File: config.mk
export PLATFORM = ihp-sg13g2
export DESIGN_NAME = hazard_control
export DESIGN_NICKNAME = d
export VERILOG_FILES = /design/src/rtl/hazard_control.sv
export SDC_FILE = /design/constraint.sdc
export NUM_CORES = 1
export LEC_CHECK = 0
export BUFFER_PORTS_ARGS = -buffer_cell sg13g2_buf_2
export CAP_MARGIN = 20
export CORE_AREA = 30 30 93 96
export CTS_CLUSTER_SIZE = 4
export DETAILED_ROUTE_END_ITERATION = 6
export DIE_AREA = 0 0 123 126
export HOLD_SLACK_MARGIN = 0.12
export PLACE_DENSITY = 0.4
export SYNTH_ARGS = -nofsm -noshare
export SYNTH_HDL_FRONTEND = slang
export SYNTH_SLANG_ARGS = --single-unit
File: constraint.sdc
create_clock -name clk_i -period 1.1 [get_ports clk_i]
set_input_delay 0.33 -clock clk_i [delete_from_list [all_inputs] [get_ports clk_i]]
set_output_delay 0.33 -clock clk_i [all_outputs]
set_load 0.01 [all_outputs]
File: src/rtl/hazard_control.sv
// ID-stage decode and hazard FSM: 1-cycle registered ID/EX control word; stall_o holds PC/IF-ID on load-use or multiply wait.
// flush_o squashes IF/ID on taken beq; define HAZARD_CONTROL_MULDIV_EN to enable multi-cycle multiply-class R ops.
module hazard_control #(
   parameter int MUL_LAT   = 3,
   parameter int FLUSH_CYC = 1
) (
   input  logic       clk_i,
   input  logic       rst_i,
   input  logic       valid_i,
   input  logic [6:0] Op_i,
   input  logic [6:0] funct7_i,
   input  logic       is_equal_i,
   input  logic       load_use_i,
   output logic [7:0] Control_o,
   output logic       flush_o,
   output logic       stall_o,
   output logic       illegal_o
);

   typedef enum logic [1:0] {
      RUN      = 2'd0,
      FLUSH    = 2'd1,
      MUL_WAIT = 2'd2
   } state_t;

   localparam logic [6:0] OP_R    = 7'b0110011;
   localparam logic [6:0] OP_ADDI = 7'b0010011;
   localparam logic [6:0] OP_LD   = 7'b0000011;
   localparam logic [6:0] OP_SD   = 7'b0100011;
   localparam logic [6:0] OP_BEQ  = 7'b1100011;
   localparam logic [6:0] OP_NOP  = 7'b0000000;

   // {ALUOp[1:0], ALUSrc, RegWrite, MemtoReg, MemRead, MemWrite, Branch}
   localparam logic [7:0] CW_R    = 8'b10_0_1_0_0_0_0;
   localparam logic [7:0] CW_ADDI = 8'b00_1_1_0_0_0_0;
   localparam logic [7:0] CW_LD   = 8'b00_1_1_1_1_0_0;
   localparam logic [7:0] CW_SD   = 8'b00_1_0_0_0_1_0;
   localparam logic [7:0] CW_BEQ  = 8'b01_0_0_0_0_0_1;

   localparam logic [3:0] FLUSH_INIT = 4'(FLUSH_CYC - 1);

`ifdef HAZARD_CONTROL_MULDIV_EN
   localparam logic [6:0] F7_MUL   = 7'b0000001;
   localparam logic [7:0] CW_MUL   = 8'b11_0_1_0_0_0_0;
   localparam logic [3:0] MUL_INIT = 4'(MUL_LAT - 1);
`else
   logic unused_funct7;
   assign unused_funct7 = ^funct7_i;
`endif

   state_t     state_q, state_d;
   logic [3:0] cnt_q, cnt_d;
   logic [7:0] ctrl_q, ctrl_d;
   logic       illegal_q, illegal_d;
   logic       flush_c, stall_c;

   logic [7:0] dec_word;
   logic       dec_illegal;
   logic       dec_beq;
   logic       dec_mul;

   always_comb begin
      dec_word    = 8'h00;
      dec_illegal = 1'b0;
      dec_beq     = 1'b0;
      dec_mul     = 1'b0;
      case (Op_i)
         OP_R: begin
            dec_word = CW_R;
`ifdef HAZARD_CONTROL_MULDIV_EN
            if (funct7_i == F7_MUL) begin
               dec_word = CW_MUL;
               dec_mul  = 1'b1;
            end
`endif
         end
         OP_ADDI: dec_word = CW_ADDI;
         OP_LD:   dec_word = CW_LD;
         OP_SD:   dec_word = CW_SD;
         OP_BEQ: begin
            dec_word = CW_BEQ;
            dec_beq  = 1'b1;
         end
         OP_NOP:  dec_word = 8'h00;
         default: dec_illegal = 1'b1;
      endcase
   end

   always_comb begin
      state_d   = state_q;
      cnt_d     = cnt_q;
      ctrl_d    = ctrl_q;
      illegal_d = 1'b0;
      flush_c   = 1'b0;
      stall_c   = 1'b0;
      case (state_q)
         RUN: begin
            cnt_d = 4'd0;
            if (load_use_i) begin
               // bubble: branch and multiply detection wait for the retry
               stall_c = 1'b1;
               ctrl_d  = 8'h00;
            end else if (!valid_i) begin
               ctrl_d = 8'h00;
            end else begin
               ctrl_d    = dec_word;
               illegal_d = dec_illegal;
               if (dec_beq && is_equal_i) begin
                  flush_c = 1'b1;
                  if (FLUSH_CYC > 1) begin
                     state_d = FLUSH;
                     cnt_d   = FLUSH_INIT;
                  end
               end else if (dec_mul) begin
`ifdef HAZARD_CONTROL_MULDIV_EN
                  state_d = MUL_WAIT;
                  cnt_d   = MUL_INIT;
`endif
               end
            end
         end
         FLUSH: begin
            flush_c = 1'b1;
            ctrl_d  = 8'h00;
            if (cnt_q <= 4'd1) begin
               state_d = RUN;
               cnt_d   = 4'd0;
            end else begin
               cnt_d = cnt_q - 4'd1;
            end
         end
         MUL_WAIT: begin
            stall_c = 1'b1;
            if (cnt_q <= 4'd1) begin
               state_d = RUN;
               cnt_d   = 4'd0;
            end else begin
               cnt_d = cnt_q - 4'd1;
            end
         end
         default: begin
            state_d = RUN;
            cnt_d   = 4'd0;
            ctrl_d  = 8'h00;
         end
      endcase
   end

   always_ff @(posedge clk_i or posedge rst_i) begin
      if (rst_i) begin
         state_q   <= RUN;
         cnt_q     <= 4'd0;
         ctrl_q    <= 8'h00;
         illegal_q <= 1'b0;
      end else begin
         state_q   <= state_d;
         cnt_q     <= cnt_d;
         ctrl_q    <= ctrl_d;
         illegal_q <= illegal_d;
      end
   end

   // load_use_i is combinational into stall, so reset must mask it directly
   assign flush_o   = flush_c & ~rst_i;
   assign stall_o   = stall_c & ~rst_i;
   assign Control_o = ctrl_q;
   assign illegal_o = illegal_q;

endmodule

; Word level (Yosys, flattened, before mapping)
; Cells that the tools add are included.
[classes]
reduce_logical = 6
order_cmp = 1
n_mux = 19
n_eq_ne = 8
addsub = 1
bitwise_logic = 4
[op_table]
columns = op, count
row1 = $pmux 8 s5, 1
row2 = $mux 8, 2
row3 = $pmux 8 s2, 1
row4 = $eq 7x6->1 const B, 2
row5 = $mux 1, 9
row6 = $mux 4, 2
row7 = $eq 7x2->1 const B, 1
row8 = $eq 7x5->1 const B, 1
row9 = $eq 7x7->1 const B, 1
row10 = $logic_not 7->1, 1
row11 = $reduce_or 6->1, 1
row12 = $le 4x1->1 const B, 1
row13 = $pmux 1 s2, 2
row14 = $pmux 2 s2, 1
row15 = $sub 4x1->4 const B, 1
row16 = $and 1x1->1, 2
row17 = $eq 2x1->1 const B, 1
row18 = $eq 2x2->1 const B, 1
row19 = $logic_not 2->1, 1
row20 = $mux 2, 1
row21 = $ne 2x1->1 const B, 1
row22 = $not 1->1, 2
row23 = $reduce_and 2->1, 1
row24 = $reduce_or 2->1, 1
row25 = $logic_and 1x1->1, 1
[totals]
wordCells = 43
register_bits = 15
out_inout_bits = 11
in_bits = 19

; Depth between registers and ports, before layout
; Gate-level depths: netlist of the first run.
[logic_depth]
depth_word = 8
mapped_depth = 3
ltp_nobuf = 3

; Least setup slack after synthesis of the first run
; No wires, ideal clock.
[synth_timing]
path_kind = input -> output
start = input port Op_i[2]
end = output port flush_o
arrival_ns = 0.770
n_path_buf = 0
required_ns = 0.770
path_slack_ns = 0.000
stages = 3
path_cell_list = or2_1 -> nor3_1 -> and4_1
[synth_via]
elab_chain_len = 8
[synth_rtl]
columns = element, line_no
row1 = "start, declared", 10  ; input logic [6:0] Op_i,
row2 = $eq 7x7->1, 67  ; case (Op_i)
row3 = $mux 1, 67
row4 = $logic_and 1x1->1, 108  ; if (dec_beq && is_equal_i) begin
row5 = $mux 1, 108
row6 = $mux 1, 103  ; end else if (!valid_i) begin
row7 = $mux 1, 99  ; if (load_use_i) begin
row8 = $pmux 1 s2, 96  ; case (state_q)
row9 = $and 1x1->1, 164  ; assign flush_o = flush_c & ~rst_i;
row10 = "end, declared", 15  ; output logic flush_o,
; Every way passes these cells.

; Final worst setup path of the first run
; Same ends and word-level chain as after synthesis.

==> flow_summary.json, run 1 <==
{
  "grt_pass1_wl_mm": 2.21,
  "viasPerCell": 4.10,
  "io_buffers": 22,
  "cp.buffers_inverters": 2,
  "ys_ff_latch": 7,
  "crit_type": "in2out",
  "grt_antenna_before_repair": 0,
  "yosysSeqAreaShare_pct": 60.2,
  "postCtsHoldBufs": 0,
  "dpl.hpwl_mm": 1.44,
  "core_sq_mm": 0.00401,
  "yosys-top-cells-area": "dfrbpq_1, nor2_1, nor2b_1",
  "tap_cells": 0,
  "mostFrequentLayoutCells": "buf_2, buf_1, dfrbpq_1",
  "status": "complete, but fails checks",
  "start_util_pct": 14.2,
  "failed_checks": "setup timing",
  "drt_pre_antenna_iters": 3,
  "fp-row-count": 17,
  "drv_fanout": 0,
  "ant_nets": 0,
  "crit_family": "simple AND/OR/NAND/NOR gates",
  "cp_cell_sequence": "buf_2 -> or2_1 -> nor3_2 -> and4_1 -> buf_2",
  "dieArea_sq_mm": 0.0155,
  "synth_area_sq_um": 570,
  "clock_sinks": 7,
  "drcViolationCount": 0,
  "timing.final.crit_share_pct": 107,
  "wirelength_mm": 1.62,
  "power.leakage_uw": 0.195,
  "tns_ns": -0.0807,
  "slew_violations": 0,
  "yosys_warnings": 1,
  "syn_inst": 32,
  "hold_path_end": "Control_o[3]",
  "synth_top_area_share_pct": 60.2,
  "cp.depth": 5,
  "holdPathStages": 3,
  "drt-wirelength-per-cell_microns": 23.8,
  "num_vias": 279,
  "syn_to_final_growth_pct": 57.3,
  "io_pins": 30,
  "syn_nets": 51,
  "grt_max_degree": 8,
  "clkTransAtPathRegs_ns": 0.04,
  "crit_path_top_delay_cell": "and4_1",
  "maxCapViolCount": 0,
  "cts_buffers": 3,
  "hold_viol": 0,
  "drive_gt1_share_pct": 39.7,
  "max_slew_margin_pct": 92.5,
  "die_w_microns": 123,
  "synth.avg_cell_area_sq_um": 17.8,
  "ir_drop_mv": 0.586,
  "endpoint_kind": "primary output",
  "final_common_cell": "buf_2",
  "overflow": 0,
  "stdcell_area_sq_um": 896,
  "cts_root_buffer": "buf_2",
  "cts_tree": "built",
  "die_h_microns": 126,
  "antenna_cells": 0,
  "hold_start": "Op_i[4]",
  "slowest_delay_ns": 0.15,
  "drt_iter0_drc": 11,
  "cp-start-kind": "input pin",
  "synth_cell_types": 14,
  "placed_area_sq_um": 842,
  "holdCritPathClass": "in2reg",
  "crit_top_cell": "buf_2",
  "post-route-util_pct": 22.4,
  "grtUsageTotal_pct": 1.46,
  "setup_ws_ns": -0.0807,
  "rsz0062_at_grt": "true",
  "timing.fmax_mhz": 847,
  "cp_data_required_time_ns": 0.77,
  "layout_min_cycle_time_ns": 1.18,
  "p_per_area_mw_per_mm2": 563,
  "grt_pass1_vias": 309,
  "htreeDepth": 1,
  "cp_max_fo": 2,
  "worst_slew_pin_slew_ns": 0.188,
  "yosysTopAreaCell": "dfrbpq_1",
  "layout.nets": 88,
  "cts.path.max_buffers": 2,
  "setup_viol": 1,
  "arrival_ns": 0.85,
  "gp_routability_congestion": 0.496
}
## cells in the mapped netlist (all sizes together)
library cell and n:
dfrbpq 7, nor2 4, nor3 4, nand2 3, nor2b 3, buf 2
inv 2, nand2b 2, a221oi 1, and2 1, and4 1, or2 1
or4 1
## where the power goes
part           total, uW  switching [uW]  internal, uW
clock network        112            55.1          56.4
registers            346           0.357           346
logic               47.2            20.5          26.7
## per-layer routing
layer   routed length (microns)  vias up  global-route usage [%]
Metal1                        -      181                       -
Metal2                      944       98                    3.82
Metal3                      674        0                    2.23
Metal4                        0        0                       0
Metal5                        0        -                       0
## state kept, by name (all words and copies together), names as in the netlist
name and flops:
Control_o 6, illegal_o 1
## layout make-up
class,instances,area [sq um]
fillers,304,3110
repair buffers,34,301
flip-flops and latches,7,343
clock buffers,3,27.2
clock inverters,1,5.44
multi-input cells,21,209
inverters,2,10.9
## worst max path at each step
stage | from | to | slack [ns]
after floorplan | Op_i[2] | flush_o | 0.006
after global placement | Op_i[2] | flush_o | -0.16
after detailed placement | Op_i[2] | flush_o | -0.16
after CTS | load_use_i | flush_o | -0.09
after global routing | Op_i[2] | flush_o | -0.13
final | Op_i[2] | flush_o | -0.08
## logic make-up (layout without fill, tap and decap cells)
| logic type | after synthesis | count (layout) | share of synthesized area (%) |
|---|---|---|---|
| AND/OR/NAND/NOR | 20 | 20 | 32.8 |
| flip-flops | 7 | 7 | 60.2 |
| buffers and inverters | 4 | 40 | 4.46 |
| AO/OA/AOI/OAI | 1 | 1 | 2.55 |
## timing repair
item,in CTS,in global routing
endpoints found under the hold margin,0,0
setup buffers,0,0
resized for setup,2,0
pin swaps,2,1
endpoints found under the setup margin,1,1
## per-stage QoR
step | total power [uW] | hold slack, ns | worst slack, ns | std cells
finish | 505 | 0.400 | -0.0807 | 68
detailed placement | 396 | 0.558 | -0.161 | 64
floorplan | 365 | 0.386 | 0.00625 | 32
CTS | 511 | 0.397 | -0.0879 | 68
global placement | 395 | 0.557 | -0.161 | 64
global route | 521 | 0.410 | -0.129 | 68
## worst min-delay path, stage by stage
cell    delay [ns]
buf_2         0.05
buf_1         0.09
nor3_2        0.04
No activity file was read; power rests on OpenSTA's default activity.
==> inputs of run 2 (changes only) <==
--- a/config.mk
+++ b/config.mk
@@ -6,7 +6,7 @@
 export NUM_CORES = 1
 export LEC_CHECK = 0
 export BUFFER_PORTS_ARGS = -buffer_cell sg13g2_buf_2
-export CAP_MARGIN = 20
+export CAP_MARGIN = 15
 export CORE_AREA = 30 30 93 96
 export CTS_CLUSTER_SIZE = 4
 export DETAILED_ROUTE_END_ITERATION = 6
==> constraint.sdc (replaced) <==
create_clock -name clk_i -period 1.1 [get_ports clk_i]
set_input_delay 0.22 -clock clk_i [delete_from_list [all_inputs] [get_ports clk_i]]
set_output_delay 0.22 -clock clk_i [all_outputs]
set_load 0.01 [all_outputs]
==> run 2 against run 1 <==
Compared with the run above:
- the flow now finishes without violations
- maximum frequency increased by 19%
- final area decreased by 8.9%
- routed wire length decreased by 1.9%
- power decreased by 1.2%
- global-route usage about the same
- setup slack improved by 0.19 ns
- non-clock buffer count decreased by 9
- final cell count decreased by 13%
- count of clock-buffer cells in the layout unchanged
- sequential power about the same
- critical endpoint unchanged
==> flow_summary.json, run 2 (synthesis results as in run 1) <==
{
  "switching_share_pct": 15.3,
  "setup_viol": 0,
  "drive_gt1_share_pct": 45.8,
  "die_h_microns": 126,
  "slew_violations": 0,
  "drt_iter0_drc": 9,
  "cts_tree": "built",
  "slowest_delay_ns": 0.17,
  "ant_nets": 0,
  "antenna_cells": 0,
  "p_per_area_mw_per_mm2": 611,
  "crit_path_top_delay_cell": "and4_1",
  "core_sq_mm": 0.00401,
  "drt_pre_antenna_iters": 3,
  "crit_type": "in2out",
  "arrival_ns": 0.77,
  "tap_cells": 0,
  "grt_pass1_vias": 296,
  "max_slew_margin_pct": 92.7,
  "clkTransAtPathRegs_ns": 0.04,
  "p_seq_share_pct": 69.4,
  "power.leakage_uw": 0.200,
  "hold_start": "Op_i[4]",
  "overflow": 0,
  "holdCritPathClass": "in2reg",
  "cp_data_required_time_ns": 0.88,
  "io_buffers": 22,
  "htreeDepth": 1,
  "dieArea_sq_mm": 0.0155,
  "fp-row-count": 17,
  "gp_routability_congestion": 0.510,
  "cp_max_fo": 2,
  "crit_top_cell": "buf_2",
  "metal2_length_microns": 751,
  "io_pins": 30,
  "cp_cell_sequence": "buf_2 -> or2_1 -> nor3_2 -> and4_1 -> buf_2",
  "endpoint_kind": "primary output",
  "final_common_cell": "buf_2",
  "power_switching_uw": 76.3,
  "rsz0062_at_grt": "false",
  "tns_ns": 0,
  "p_int_uw": 422,
  "cts.path.max_buffers": 2,
  "clock_sinks": 7,
  "post-route-util_pct": 20.4,
  "grtUsageTotal_pct": 1.45,
  "drcViolationCount": 0,
  "holdPathStages": 2,
  "drv_fanout": 0,
  "largest_register_ffs": 6,
  "grt_pass1_wl_mm": 2.09,
  "die_w_microns": 123,
  "worst_slew_pin_slew_ns": 0.183,
  "placed_area_sq_um": 777,
  "num_vias": 282,
  "timing.fmax_mhz": 1010,
  "grt_antenna_before_repair": 0,
  "dr_wl_metal4_microns": 0,
  "hold_viol": 0,
  "timing.final.crit_share_pct": 89.9,
  "cts_buffers": 3,
  "start_util_pct": 14.2,
  "wirelength_mm": 1.59,
  "cp-start-kind": "input pin",
  "status": "completed",
  "layout.nets": 79,
  "p_comb_share_pct": 7.9,
  "crit_family": "simple AND/OR/NAND/NOR gates",
  "setup_ws_ns": 0.112,
  "grt_max_degree": 8,
  "dp_worst_setup_slack_ns": 0.0434,
  "p_clk_share_pct": 22.7,
  "mostFrequentLayoutCells": "buf_2, dfrbpq_1, nor2_1",
  "wl_metal3_microns": 835,
  "syn_to_final_growth_pct": 43.3,
  "viasPerCell": 4.78,
  "stdcell_area_sq_um": 816,
  "cp.buffers_inverters": 2,
  "layout_min_cycle_time_ns": 0.988,
  "drt-wirelength-per-cell_microns": 26.9,
  "maxCapViolCount": 0,
  "ir_drop_mv": 1.49,
  "dpl.hpwl_mm": 1.38,
  "cts_root_buffer": "buf_2",
  "hold_path_end": "Control_o[3]",
  "top_layer": "Metal3"
}
==> run 2: cell types whose count changed in the layout (fill, tap and decap cells not counted) <==
cell and delta:
buf_1 -9, buf_2 +1, buf_8 -1
==> run 2: worst max path at each step <==
stage	start	to	slack, ns	depth (start not counted)
detailed placement	Op_i[2]	flush_o	0.04	5
floorplan	Op_i[2]	flush_o	0.22	3
global route	Op_i[2]	flush_o	0.06	5
finish	Op_i[2]	flush_o	0.11	5
global placement	Op_i[2]	flush_o	0.04	5
CTS	Op_i[2]	flush_o	0.04	5
==> run 2: per-layer routing <==
layer,global-route usage [%],vias to the layer above
Metal1,-,163
Metal3,2.75,0
Metal5,0,-
Metal2,3.08,119
Metal4,0,0
==> run 2: timing repair <==
action | in CTS | in global routing
resized for setup | 0 | 1
endpoints found under the setup margin | 0 | 1
setup buffers | 0 | 0
hold buffers | 0 | 0
==> run 2: final cells by class <==
cell class	instances	area, sq um
Sequential cell	7	343
Inverter	2	10.9
Clock inverter	1	5.44
Timing Repair Buffer	25	221
Multi-Input combinational cell	21	209
Fill cell	304	3190
Clock buffer	3	27.2
==> run 2: through the flow <==
stage                     std cells  hold WS [ns]  power, uW
after global routing             59         0.206        515
after detailed placement         55         0.370        390
after global placement           55         0.369        389
final                            59         0.213        499
after CTS                        59         0.207        503
after floorplan                  32         0.276        365
==> run 2: power by group through the flow <==
stage	Combinational [uW]	Sequential (uW)	Clock [uW]
after floorplan	14.2	351	0
after global placement	39.0	350	0
after detailed placement	39.4	350	0
after CTS	39.5	346	118
after global routing	43.6	345	126
final	39.4	346	113
